### src/rtl/operand_issue_buffer_pkg.sv
// rtl/operand_issue_buffer_pkg.sv - shared types for the operand issue buffer
package operand_issue_buffer_pkg;
  localparam int DATA_W = 64;

  typedef logic [DATA_W-1:0] reg_data_t;

  typedef struct packed {
    logic      valid;
    reg_data_t data;
  } operand_t;

  typedef enum logic [2:0] {
    SLOT_EMPTY,
    SLOT_WAIT,
    SLOT_READY,
    SLOT_FIRED,
    SLOT_NULL
  } slot_state_e;

  localparam logic [1:0] PRED_ON_FALSE = 2'b10;
  localparam logic [1:0] PRED_ON_TRUE  = 2'b11;

  localparam logic [1:0] OPND_IDX_LEFT  = 2'd0;
  localparam logic [1:0] OPND_IDX_RIGHT = 2'd1;
  localparam logic [1:0] OPND_IDX_PRED  = 2'd2;

  // Encoding 01 behaves as unpredicated.
  function automatic logic pred_active(input logic [1:0] mode);
    return (mode == PRED_ON_FALSE) || (mode == PRED_ON_TRUE);
  endfunction
endpackage

### src/rtl/operand_issue_buffer_if.sv
// rtl/operand_issue_buffer_if.sv - instruction load, operand delivery and ALU issue bundle
interface operand_issue_buffer_if #(
  parameter int NUM_SLOTS = 8
) ();
  import operand_issue_buffer_pkg::*;
  localparam int SLOT_W = $clog2(NUM_SLOTS);

  logic              inst_wr_en;
  logic [SLOT_W-1:0] inst_wr_slot;
  logic [7:0]        inst_wr_opcode;
  logic [2:0]        inst_wr_class;
  logic [19:0]       inst_wr_imm;
  logic [1:0]        inst_wr_bit;
  logic [1:0]        inst_wr_need;
  logic [1:0]        inst_wr_pred;

  logic              opnd_valid;
  logic [SLOT_W-1:0] opnd_slot;
  logic [1:0]        opnd_idx;
  reg_data_t         opnd_data;

  logic              issue_stall;

  logic [7:0]        alu_opcode;
  logic [2:0]        alu_class;
  logic [19:0]       alu_imm;
  logic [1:0]        alu_bit;
  operand_t [1:0]    alu_operands;
  logic              alu_fire;
  logic [SLOT_W-1:0] alu_slot;

  modport master (
    input  inst_wr_en, inst_wr_slot, inst_wr_opcode, inst_wr_class, inst_wr_imm,
           inst_wr_bit, inst_wr_need, inst_wr_pred,
           opnd_valid, opnd_slot, opnd_idx, opnd_data, issue_stall,
    output alu_opcode, alu_class, alu_imm, alu_bit, alu_operands, alu_fire, alu_slot
  );

  modport slave (
    output inst_wr_en, inst_wr_slot, inst_wr_opcode, inst_wr_class, inst_wr_imm,
           inst_wr_bit, inst_wr_need, inst_wr_pred,
           opnd_valid, opnd_slot, opnd_idx, opnd_data, issue_stall,
    input  alu_opcode, alu_class, alu_imm, alu_bit, alu_operands, alu_fire, alu_slot
  );
endinterface

### src/rtl/operand_issue_buffer_picker.sv
// rtl/operand_issue_buffer_picker.sv - lowest-index-first selector over slot ready bits
module slot_priority_picker #(
  parameter int N     = 8,
  parameter int IDX_W = $clog2(N)
) (
  input  logic [N-1:0]     ready,
  output logic [N-1:0]     onehot,
  output logic [IDX_W-1:0] index,
  output logic             any_ready
);
  always_comb begin
    onehot    = '0;
    index     = '0;
    any_ready = |ready;
    // Scanning downward lets the lowest ready index overwrite last.
    for (int i = N - 1; i >= 0; i--) begin
      if (ready[i]) begin
        onehot    = '0;
        onehot[i] = 1'b1;
        index     = IDX_W'(i);
      end
    end
  end
endmodule

### src/rtl/operand_issue_buffer.sv
// rtl/operand_issue_buffer.sv - per-tile instruction window collecting operands and issuing to the ALU
module operand_issue_buffer
  import operand_issue_buffer_pkg::*;
#(
  parameter int NUM_SLOTS = 8,
  parameter int SLOT_W    = $clog2(NUM_SLOTS)
) (
  input  logic                   clk,
  input  logic                   rst,
  input  logic                   flush,
  operand_issue_buffer_if.master bus,
  output logic [SLOT_W:0]        pending_cnt,
  output logic                   block_done,
  output logic                   err
);
  slot_state_e state_q [NUM_SLOTS];
  slot_state_e state_d [NUM_SLOTS];
  logic [7:0]  opc_q   [NUM_SLOTS];
  logic [2:0]  cls_q   [NUM_SLOTS];
  logic [19:0] imm_q   [NUM_SLOTS];
  logic [1:0]  bit_q   [NUM_SLOTS];
  logic [1:0]  need_q  [NUM_SLOTS];
  logic [1:0]  pmode_q [NUM_SLOTS];
  reg_data_t   left_q  [NUM_SLOTS];
  reg_data_t   right_q [NUM_SLOTS];

  logic [NUM_SLOTS-1:0] lp_q, rp_q, pp_q, lp_d, rp_d, pp_d;
  logic [NUM_SLOTS-1:0] load_hit, cap_l, cap_r, cap_p, ready, pick_oh;
  logic [SLOT_W-1:0]    pick_idx;
  logic                 any_ready, fire, err_set;

  always_comb begin
    for (int i = 0; i < NUM_SLOTS; i++) ready[i] = (state_q[i] == SLOT_READY);
  end

  slot_priority_picker #(.N(NUM_SLOTS), .IDX_W(SLOT_W)) u_picker (
    .ready     (ready),
    .onehot    (pick_oh),
    .index     (pick_idx),
    .any_ready (any_ready)
  );

  assign fire = any_ready && !bus.issue_stall && !flush;

  // A load is applied before the operand check, so both may land on one edge.
  always_comb begin : next_state
    slot_state_e st;
    logic [1:0]  nd, pm;
    logic        lp, rp, pp;
    state_d  = state_q;
    lp_d     = lp_q;
    rp_d     = rp_q;
    pp_d     = pp_q;
    load_hit = '0;
    cap_l    = '0;
    cap_r    = '0;
    cap_p    = '0;
    for (int i = 0; i < NUM_SLOTS; i++) begin
      load_hit[i] = bus.inst_wr_en && (bus.inst_wr_slot == SLOT_W'(i)) && (state_q[i] == SLOT_EMPTY);
      st = load_hit[i] ? SLOT_WAIT : state_q[i];
      nd = load_hit[i] ? bus.inst_wr_need : need_q[i];
      pm = load_hit[i] ? bus.inst_wr_pred : pmode_q[i];
      lp = !load_hit[i] && lp_q[i];
      rp = !load_hit[i] && rp_q[i];
      pp = !load_hit[i] && pp_q[i];
      if (bus.opnd_valid && (bus.opnd_slot == SLOT_W'(i)) && (st == SLOT_WAIT)) begin
        case (bus.opnd_idx)
          OPND_IDX_LEFT:  cap_l[i] = nd[0] && !lp;
          OPND_IDX_RIGHT: cap_r[i] = nd[1] && !rp;
          OPND_IDX_PRED:  cap_p[i] = pred_active(pm) && !pp;
          default:        ;
        endcase
      end
      lp = lp | cap_l[i];
      rp = rp | cap_r[i];
      pp = pp | cap_p[i];
      if (st == SLOT_WAIT) begin
        if (cap_p[i] && (bus.opnd_data[0] != pm[0]))
          state_d[i] = SLOT_NULL;
        else if ((!nd[0] || lp) && (!nd[1] || rp) && (!pred_active(pm) || pp))
          state_d[i] = SLOT_READY;
        else
          state_d[i] = SLOT_WAIT;
      end else if ((st == SLOT_READY) && fire && pick_oh[i]) begin
        state_d[i] = SLOT_FIRED;
      end
      lp_d[i] = lp;
      rp_d[i] = rp;
      pp_d[i] = pp;
    end
    err_set = !flush &&
              ((bus.inst_wr_en && (state_q[bus.inst_wr_slot] != SLOT_EMPTY)) ||
               (bus.opnd_valid && !(|(cap_l | cap_r | cap_p))));
  end

  always_ff @(posedge clk) begin
    if (rst || flush) begin
      for (int i = 0; i < NUM_SLOTS; i++) state_q[i] <= SLOT_EMPTY;
      lp_q <= '0;
      rp_q <= '0;
      pp_q <= '0;
    end else begin
      state_q <= state_d;
      lp_q    <= lp_d;
      rp_q    <= rp_d;
      pp_q    <= pp_d;
    end
  end

  always_ff @(posedge clk) begin
    if (rst) err <= 1'b0;
    else if (err_set) err <= 1'b1;
  end

  // Payload is only observed once the slot state qualifies it, so it needs no reset.
  always_ff @(posedge clk) begin
    for (int i = 0; i < NUM_SLOTS; i++) begin
      if (load_hit[i]) begin
        opc_q[i]   <= bus.inst_wr_opcode;
        cls_q[i]   <= bus.inst_wr_class;
        imm_q[i]   <= bus.inst_wr_imm;
        bit_q[i]   <= bus.inst_wr_bit;
        need_q[i]  <= bus.inst_wr_need;
        pmode_q[i] <= bus.inst_wr_pred;
      end
      if (cap_l[i]) left_q[i]  <= bus.opnd_data;
      if (cap_r[i]) right_q[i] <= bus.opnd_data;
    end
  end

  always_comb begin
    operand_t [1:0] ops;
    ops              = '0;
    bus.alu_opcode   = '0;
    bus.alu_class    = '0;
    bus.alu_imm      = '0;
    bus.alu_bit      = '0;
    bus.alu_slot     = '0;
    bus.alu_fire     = fire;
    if (fire) begin
      bus.alu_opcode = opc_q[pick_idx];
      bus.alu_class  = cls_q[pick_idx];
      bus.alu_imm    = imm_q[pick_idx];
      bus.alu_bit    = bit_q[pick_idx];
      bus.alu_slot   = pick_idx;
      ops[0].valid   = need_q[pick_idx][0];
      ops[0].data    = need_q[pick_idx][0] ? left_q[pick_idx] : '0;
      ops[1].valid   = need_q[pick_idx][1];
      ops[1].data    = need_q[pick_idx][1] ? right_q[pick_idx] : '0;
    end
    bus.alu_operands = ops;
  end

  always_comb begin
    logic loaded;
    pending_cnt = '0;
    loaded      = 1'b0;
    for (int i = 0; i < NUM_SLOTS; i++) begin
      if ((state_q[i] == SLOT_WAIT) || (state_q[i] == SLOT_READY))
        pending_cnt = pending_cnt + {{SLOT_W{1'b0}}, 1'b1};
      if (state_q[i] != SLOT_EMPTY) loaded = 1'b1;
    end
    block_done = loaded && (pending_cnt == '0);
  end
endmodule

### src/flat_wrapper.sv
// flat-port wrapper written by rule: the top's interface ports become plain ports
module operand_issue_buffer_flat import operand_issue_buffer_pkg::*;
#(
  parameter int NUM_SLOTS = 8,
  parameter int SLOT_W    = $clog2(NUM_SLOTS)
)
  (clk, rst, flush, pending_cnt, block_done, err, bus_inst_wr_en, bus_inst_wr_slot, bus_inst_wr_opcode, bus_inst_wr_class, bus_inst_wr_imm, bus_inst_wr_bit, bus_inst_wr_need, bus_inst_wr_pred, bus_opnd_valid, bus_opnd_slot, bus_opnd_idx, bus_opnd_data, bus_issue_stall, bus_alu_opcode, bus_alu_class, bus_alu_imm, bus_alu_bit, bus_alu_operands, bus_alu_fire, bus_alu_slot);
  operand_issue_buffer_if #(.NUM_SLOTS(NUM_SLOTS)) bus_i ();
  input  logic clk;
  input  logic rst;
  input  logic flush;
  output logic [SLOT_W:0] pending_cnt;
  output logic block_done;
  output logic err;
  input wire logic [$bits(bus_i.inst_wr_en)-1:0] bus_inst_wr_en;
  input wire logic [$bits(bus_i.inst_wr_slot)-1:0] bus_inst_wr_slot;
  input wire logic [$bits(bus_i.inst_wr_opcode)-1:0] bus_inst_wr_opcode;
  input wire logic [$bits(bus_i.inst_wr_class)-1:0] bus_inst_wr_class;
  input wire logic [$bits(bus_i.inst_wr_imm)-1:0] bus_inst_wr_imm;
  input wire logic [$bits(bus_i.inst_wr_bit)-1:0] bus_inst_wr_bit;
  input wire logic [$bits(bus_i.inst_wr_need)-1:0] bus_inst_wr_need;
  input wire logic [$bits(bus_i.inst_wr_pred)-1:0] bus_inst_wr_pred;
  input wire logic [$bits(bus_i.opnd_valid)-1:0] bus_opnd_valid;
  input wire logic [$bits(bus_i.opnd_slot)-1:0] bus_opnd_slot;
  input wire logic [$bits(bus_i.opnd_idx)-1:0] bus_opnd_idx;
  input wire logic [$bits(bus_i.opnd_data)-1:0] bus_opnd_data;
  input wire logic [$bits(bus_i.issue_stall)-1:0] bus_issue_stall;
  output wire logic [$bits(bus_i.alu_opcode)-1:0] bus_alu_opcode;
  output wire logic [$bits(bus_i.alu_class)-1:0] bus_alu_class;
  output wire logic [$bits(bus_i.alu_imm)-1:0] bus_alu_imm;
  output wire logic [$bits(bus_i.alu_bit)-1:0] bus_alu_bit;
  output wire logic [$bits(bus_i.alu_operands)-1:0] bus_alu_operands;
  output wire logic [$bits(bus_i.alu_fire)-1:0] bus_alu_fire;
  output wire logic [$bits(bus_i.alu_slot)-1:0] bus_alu_slot;
  assign bus_i.inst_wr_en = bus_inst_wr_en;
  assign bus_i.inst_wr_slot = bus_inst_wr_slot;
  assign bus_i.inst_wr_opcode = bus_inst_wr_opcode;
  assign bus_i.inst_wr_class = bus_inst_wr_class;
  assign bus_i.inst_wr_imm = bus_inst_wr_imm;
  assign bus_i.inst_wr_bit = bus_inst_wr_bit;
  assign bus_i.inst_wr_need = bus_inst_wr_need;
  assign bus_i.inst_wr_pred = bus_inst_wr_pred;
  assign bus_i.opnd_valid = bus_opnd_valid;
  assign bus_i.opnd_slot = bus_opnd_slot;
  assign bus_i.opnd_idx = bus_opnd_idx;
  assign bus_i.opnd_data = bus_opnd_data;
  assign bus_i.issue_stall = bus_issue_stall;
  assign bus_alu_opcode = bus_i.alu_opcode;
  assign bus_alu_class = bus_i.alu_class;
  assign bus_alu_imm = bus_i.alu_imm;
  assign bus_alu_bit = bus_i.alu_bit;
  assign bus_alu_operands = bus_i.alu_operands;
  assign bus_alu_fire = bus_i.alu_fire;
  assign bus_alu_slot = bus_i.alu_slot;
  operand_issue_buffer #(.NUM_SLOTS(NUM_SLOTS), .SLOT_W(SLOT_W)) u_core (.clk(clk), .rst(rst), .flush(flush), .bus(bus_i), .pending_cnt(pending_cnt), .block_done(block_done), .err(err));
endmodule
### config.mk
export PLATFORM = ihp-sg13g2
export DESIGN_NAME = operand_issue_buffer_flat
export DESIGN_NICKNAME = d
export VERILOG_FILES = /design/src/rtl/operand_issue_buffer_pkg.sv /design/src/rtl/operand_issue_buffer_if.sv /design/src/rtl/operand_issue_buffer_picker.sv /design/src/rtl/operand_issue_buffer.sv /design/src/flat_wrapper.sv
export SDC_FILE = /design/constraint.sdc
export NUM_CORES = 2
export LEC_CHECK = 0
export ABC_CLOCK_PERIOD_IN_PS = 2200
export BUFFER_PORTS_ARGS = -buffer_cell sg13g2_buf_2
export CORE_MARGIN = 25
export CORE_UTILIZATION = 40
export DETAILED_ROUTE_END_ITERATION = 16
export GPL_TIMING_DRIVEN = 0
export SLEW_MARGIN = 20
export SYNTH_ARGS = -nofsm -noshare
export SYNTH_HDL_FRONTEND = slang
export SYNTH_HIERARCHICAL = 1
export SYNTH_SLANG_ARGS = --single-unit
### constraint.sdc
create_clock -name clk -period 2.2 [get_ports clk]
set_clock_uncertainty 0.2 [all_clocks]
set_input_delay 0.22 -clock clk [delete_from_list [all_inputs] [get_ports clk]]
set_output_delay 0.22 -clock clk [all_outputs]
set_load 0.05 [all_outputs]
* Word-level counts from Yosys, hierarchy flattened
Memory sizes are Yosys's and may differ from the RTL's. Index checks and enable logic that the tools add are counted.
Storage, ports and cells: register bits 49, latch bits 0, memory bits (writable) 1320, memory bits (read-only) 0, bits of input ports 115, output and inout port bits 173, word-level logic and storage cells 804, memories kept 8
Memories:
- u_core.left_q | depth 8, width 64, rd ports 1, clocked after memory_dff 0, wr ports 1, line operand_issue_buffer.sv:24 | reg_data_t left_q [NUM_SLOTS];
- u_core.right_q | depth 8, width 64, rd ports 1, clocked after memory_dff 0, wr ports 1, line operand_issue_buffer.sv:25 | reg_data_t right_q [NUM_SLOTS];
- u_core.imm_q | depth 8, width 20, rd ports 1, clocked after memory_dff 0, wr ports 1, line operand_issue_buffer.sv:20 | logic [19:0] imm_q [NUM_SLOTS];
- u_core.opc_q | depth 8, width 8, rd ports 1, clocked after memory_dff 0, wr ports 1, line operand_issue_buffer.sv:18 | logic [7:0] opc_q [NUM_SLOTS];
- u_core.cls_q | depth 8, width 3, rd ports 1, clocked after memory_dff 0, wr ports 1, line operand_issue_buffer.sv:19 | logic [2:0] cls_q [NUM_SLOTS];
- u_core.bit_q | depth 8, width 2, rd ports 1, clocked after memory_dff 0, wr ports 1, line operand_issue_buffer.sv:21 | logic [1:0] bit_q [NUM_SLOTS];
- +2 memories
Operators by class: add/subtract/negate cells 7, multipliers 0, divide/modulo/power cells 0, magnitude comparators 1, eq/ne operators 72, shifts and indexed selects 0, multiplexer cells 363, bitwise gates (word level) 27, reductions and logical operators 314
Operators with widths (number):
- two-way mux 64 bit | 16
- OR reduction 64 bit | 14
- two-way mux 3 bit | 107
- two-way mux 1 bit | 161
- two-way mux 20 bit | 8
- OR reduction 20 bit | 7
- two-way mux 130 bit | 1
- two-way mux 8 bit | 16
- logical AND 1 bit | 126
- two-way mux 2 bit | 46
- OR reduction 8 bit | 9
- == test 3 x 2 -> 1 bit (second input constant) | 20
- logical NOT 1 bit | 59
- == test 3 x 1 -> 1 bit (second input constant) | 18
- logical OR 1 bit | 42
- OR reduction 2 bit | 21
- == test 2 bit (second input constant) | 17
- logical NOT 3 bit | 10
- two-way mux 4 bit | 7
- nonzero test 3 bit | 9
- adder 4 x 1 -> 4 bit (second input constant) | 6
- == test 3 bit (second input constant) | 8
- bitwise OR 1 bit | 24
- OR reduction 3 bit | 7
- other kinds (10) | 25

* Logic depth before layout (Yosys ltp)
depth after elaboration 19, depth in mapped cells 13, gate-level depth less buffers 11

* Hierarchy
Netlist, hierarchy kept.
By module, submodules not included:
- operand_issue_buffer | instances 1, cells each 4573, area each 118634.2 µm², seq. area each 67065.7 µm²
- slot_priority_picker | instances 1, cells each 28, area each 237.7 µm², seq. area each 0.0 µm²

* Worst setup path before layout
OpenSTA, ideal clock, no wires.
path kind register to output, start point register u_core/state_q[1] (netlist name), end point output port bus_alu_operands[10], arrival 1.959 ns, setup slack -0.179 ns, stages on the path, launching flop included 13, path buffers 4, path through dfrbpq_1 buf_1 inv_1 nor3_1 nor2b_1 nor3_1 o21ai_1 buf_2 buf_1 buf_1 mux4_1 a21oi_1 nor2_1
On the way: word-level cells in the longest chain between the ends 12
RTL lines:
- start, declared | line operand_issue_buffer.sv:16 | slot_state_e state_q [NUM_SLOTS];
- start signal, assigned | line operand_issue_buffer.sv:103 | state_q <= state_d;
- == test 3 x 2 -> 1 bit (*) | line operand_issue_buffer.sv:33 | for (int i = 0; i < NUM_SLOTS; i++) ready[i] = (state_q[i] == SLOT_READY);
- via u_core.ready[7] | line operand_issue_buffer.sv:28 | logic [NUM_SLOTS-1:0] load_hit, cap_l, cap_r, cap_p, ready, pick_oh;
- two-way mux 3 bit (*) (8 in series) | line operand_issue_buffer_picker.sv:17 | if (ready[i]) begin
- via u_core.pick_idx[0] | line operand_issue_buffer.sv:29 | logic [SLOT_W-1:0] pick_idx;
- memory read (8 x 64 bit) / memory read (8 x 2 bit) (equally long branches)
- two-way mux 64 bit (*) | line operand_issue_buffer.sv:147 | ops[0].data = need_q[pick_idx][0] ? left_q[pick_idx] : '0;
- two-way mux 130 bit (*) | line operand_issue_buffer.sv:140 | if (fire) begin
- end, declared | line flat_wrapper.sv:32 | output wire logic [$bits(bus_i.alu_operands)-1:0] bus_alu_operands;
Mark *: on every way through the listed nets, which the timed path passes. The rest lies on a longest branch.

* Worst setup path after layout
start point register u_core/state_q[14] (netlist name), end point register u_core/state_q[6] (netlist name)
On the way: word-level cells in the longest chain between the ends 7
RTL lines:
- == test 3 x 2 -> 1 bit | line operand_issue_buffer.sv:33
- via u_core.ready[3] | line operand_issue_buffer.sv:28
- two-way mux 8 bit (4 in series) | line operand_issue_buffer_picker.sv:17
- via u_core.pick_oh[5] | line operand_issue_buffer.sv:28
- logical AND 1 bit | line operand_issue_buffer.sv:84 | end else if ((st == SLOT_READY) && fire && pick_oh[i]) begin
- nonzero test 2 bit (no line)
The timed path passes the listed nets, and every way through them passes these cells. A chain may end at the register's enable or synchronous reset.

==> impl_metrics.yaml <==
placement:
  dpl-instance-area_um2: 133600
  hpwl_um: 214400
  io_buffers: 182
  place_congestion: 0.4931
setup_path:
  worstSetupPathType: "reg -> reg"
  cp.required_ps: 2320
  cpMostUsedCell: "buf_1"
  critPathMaxFanout: 4
  crit_path_end_kind: "flip-flop"
  r2r-start: "u_core/state_q[14]$_SDFFE_PP0P_"
  slowest_stage: "or4_2"
  slowest_delay_ps: 290
  worst_setup_path_start_kind: "flip-flop"
  critPathArrivalTime_ps: 3180
  startpoint: "u_core/state_q[14]$_SDFFE_PP0P_"
  reg2reg_slack_ps: -870
clocking:
  clk_latency_ps: 440
  cts_root_buf: "buf_16"
  clk_pin_slew_ps: 30
  cts_tree: "built"
  htree_levels: 5
  clock_path_buffers: 4
  cts_sinks: 1369
  numCtsBuffers: 221
routing:
  via_count: 41930
  viasPerCell: 5.950
  drt-pass1-iter-count: 5
  totalWireLength_um: 282900
  drt_iter0_markers: 2083
  detail_route.wl_per_cell_um: 40.14
  ant_nets: 0
  drc: 0
sta:
  period_minus_slack_ps: 3067
  timing.fmax_mhz: 326.1
  hold_violations: 0
  hold_slack_ps: 92.71
  rsz0062_at_grt: "yes"
  setup_ws_ps: -866.8
  maxSlewViolCount: 0
  fin_crit_sh_pct: 139.4
  drv_fanout: 1
  max_slew_margin_pct: 83.25
  setup_violations: 189
  worst_pin_slew_ps: 420.0
logic_synthesis:
  ys_seq_area_share_pct: 56.42
  ys.flop_type: "dfrbpq_1"
  syn_area_per_cell_um2: 25.84
  ys_types: 44
  synth_mux_area_share_pct: 30.59
  synthSimpleGateAreaFrac_pct: 5.052
  synth_compound_area_share_pct: 2.341
  synth-xor-area-share_pct: 0.3419
  synth_comb_area_leader: "multiplexers"
  syn-instance-count: 4601
  ys_warn_count: 5
  synth-seq-cells: 1369
  synth_area_um2: 118900
layout:
  drive_gt1_share_pct: 19.46
  antenna_cells: 0
  syn_to_final_growth_pct: 31.51
  finalInstanceArea_um2: 156300
  layout.nets: 7150
floorplan:
  tap_cells: 0
  initial_utilization_pct: 40.40
  fp.dieW_um: 595.1
  die_y_um: 595.1
  rows: 143
  die-area_um2: 354200
  core_um2: 294200
  io_pins: 288
min_path:
  min_path_type: "reg -> reg"
  min-delay-start: "u_core/pmode_q[0][3]$_DFF_P_"
flow_run:
  maxCapViolations: 0
power:
  power_leakage_uw: 10.01
  p_per_area_nw_per_um2: 407.5
  total_power_uw: 63700
  ir_worst_vdd_uv: 15330
grt:
  grt_start_max_net_pins: 17
  grt_pass1_vias: 45310
  grt_overflow: 0
  grt_pass1_wl_um: 395200
  grt_usage_pct: 9.981
  antenna_found_initial: 5
outcome:
  violations: "fanout limit, setup timing"
  status: "finished, violations left"
-- registers in the layout, indices dropped and copies added, names as in the netlist --
register / cells
u_core/err: 1
u_core/right_q: 512
u_core/pmode_q: 16
u_core/need_q: 16
u_core/cls_q: 24
u_core/opc_q: 64
u_core/lp_q: 8
u_core/left_q: 512
u_core/pp_q: 8
u_core/bit_q: 16
u_core/state_q: 24
u_core/imm_q: 160
u_core/rp_q: 8
-- through the flow --
stage | setup slack [ps] | TNS [ps] | instances | util [%]
global route | -1079 | -176130 | 7047 | 53.13
global placement | -1736 | -226020 | 6151 | 44.56
floorplan | -170.5 | -6425 | 5969 | -
detailed placement | -2174 | -709870 | 6493 | 45.40
CTS | -845.8 | -444230 | 6926 | 51.50
finish | -866.8 | -121700 | 7047 | 53.13
-- cells in the mapped netlist, types with 6 or more instances --
| master | number | share of area (%) |
|---|---|---|
| buf_2 | 74 | 0.56 |
| nand4_1 | 19 | 0.17 |
| nand2_1 | 119 | 0.73 |
| nor2_1 | 167 | 1.0 |
| buf_4 | 50 | 0.61 |
| nor4_1 | 13 | 0.12 |
| o21ai_1 | 40 | 0.31 |
| nand2b_1 | 67 | 0.51 |
| and2_1 | 26 | 0.20 |
| mux2_1 | 1312 | 20 |
| mux4_1 | 328 | 11 |
| nand3_1 | 27 | 0.21 |
| buf_1 | 319 | 1.9 |
| nor2b_1 | 149 | 1.1 |
| nor3_2 | 9 | 0.12 |
| or2_1 | 6 | 0.046 |
| nor3_1 | 29 | 0.22 |
| buf_8 | 92 | 1.8 |
| dfrbpq_1 | 1369 | 56 |
| nand3b_1 | 15 | 0.16 |
| xor2_1 | 16 | 0.20 |
| a22oi_1 | 8 | 0.073 |
| and3_1 | 12 | 0.13 |
| a21oi_1 | 241 | 1.8 |
| xnor2_1 | 12 | 0.15 |
| a21o_1 | 7 | 0.075 |
| inv_1 | 37 | 0.17 |
-- critical path: cells and delay by family (launching register included) --
kind / cells / cell delay (ps)
DFF: 1 / 210
and+or+nand+nor: 4 / 600
buffers and inverters: 24 / 1760
AOI/OAI and AO/OA: 2 / 150
-- layout by cell type, fill, tap and decap left out, types with 20 or more instances in the layout --
| cell type | synthesis | final |
|---|---|---|
| nor2b_1 | 149 | 83 |
| nand2_1 | 119 | 91 |
| o21ai_1 | 40 | 40 |
| buf_4 | 50 | 126 |
| nand2b_1 | 67 | 66 |
| nor2_1 | 167 | 36 |
| nor2b_2 | 1 | 67 |
| mux2_1 | 1312 | 1312 |
| a21oi_1 | 241 | 139 |
| nor2_2 | 4 | 135 |
| mux4_1 | 328 | 328 |
| and2_1 | 26 | 26 |
| nand2_2 | 4 | 32 |
| inv_1 | 37 | 28 |
| nand3_1 | 27 | 27 |
| buf_1 | 319 | 507 |
| buf_16 | 3 | 307 |
| buf_8 | 92 | 373 |
| dfrbpq_1 | 1369 | 1357 |
| a21oi_2 | 1 | 103 |
| dlygate4sd3_1 | 0 | 136 |
| tiehi | 1 | 1369 |
| nor3_2 | 9 | 20 |
| buf_2 | 74 | 164 |
-- path summary, 6_finish.rpt --
| kind | to | cells after the start |
|---|---|---|
| worst max-delay path | u_core/state_q[6]$_SDFFE_PP0P_ | 30 |
| worst max register to register | u_core/state_q[6]$_SDFFE_PP0P_ | 30 |
| worst min-delay path | u_core/pmode_q[0][3]$_DFF_P_ | 2 |
| worst min register to register | u_core/pmode_q[0][3]$_DFF_P_ | 2 |
-- report_power, final --
group	total [uW]	internal (uW)	switching (uW)
Clock	23300	15500	7860
Combinational	4160	2340	1820
Sequential	36200	35700	531
-- layout make-up --
cell class | count | area (um^2)
Fill cell | 14790 | 137900
Inverter | 40 | 270.3
Buffer | 517 | 7448
Timing Repair Buffer | 864 | 13910
Clock inverter | 1 | 5.443
Tie cell | 1369 | 9936
Clock buffer | 234 | 10610
Multi-Input combinational cell | 2653 | 47060
Sequential cell | 1369 | 67090
-- routing by layer --
layer   GRT usage (%)  up-vias  wire (um)
Metal1              -    21490          -
Metal2          22.88    19710     145600
Metal3          17.29      710     131500
Metal4         0.2382       18       5659
Metal5              0        -         88
-- cells by family (layout without fill, tap and decap cells) --
| logic type | Yosys count | count (layout) |
|---|---|---|
| compound gates | 300 | 300 |
| xor+xnor | 28 | 28 |
| buf+inv | 578 | 1656 |
| flops | 1369 | 1369 |
| mux | 1643 | 1643 |
| other cells | 1 | 1369 |
| simple gates | 682 | 682 |
-- repair_timing --
item | in CTS | in global routing
gates resized for setup | 767 | 595
hold buffers | 136 | 2
hold endpoints to repair | 824 | 1
endpoints found under the setup margin | 1132 | 1196
pin swaps | 63 | 126
gates cloned | 0 | 0
setup buffers | 73 | 159
Note: power is estimated with default switching activity, not from simulation.
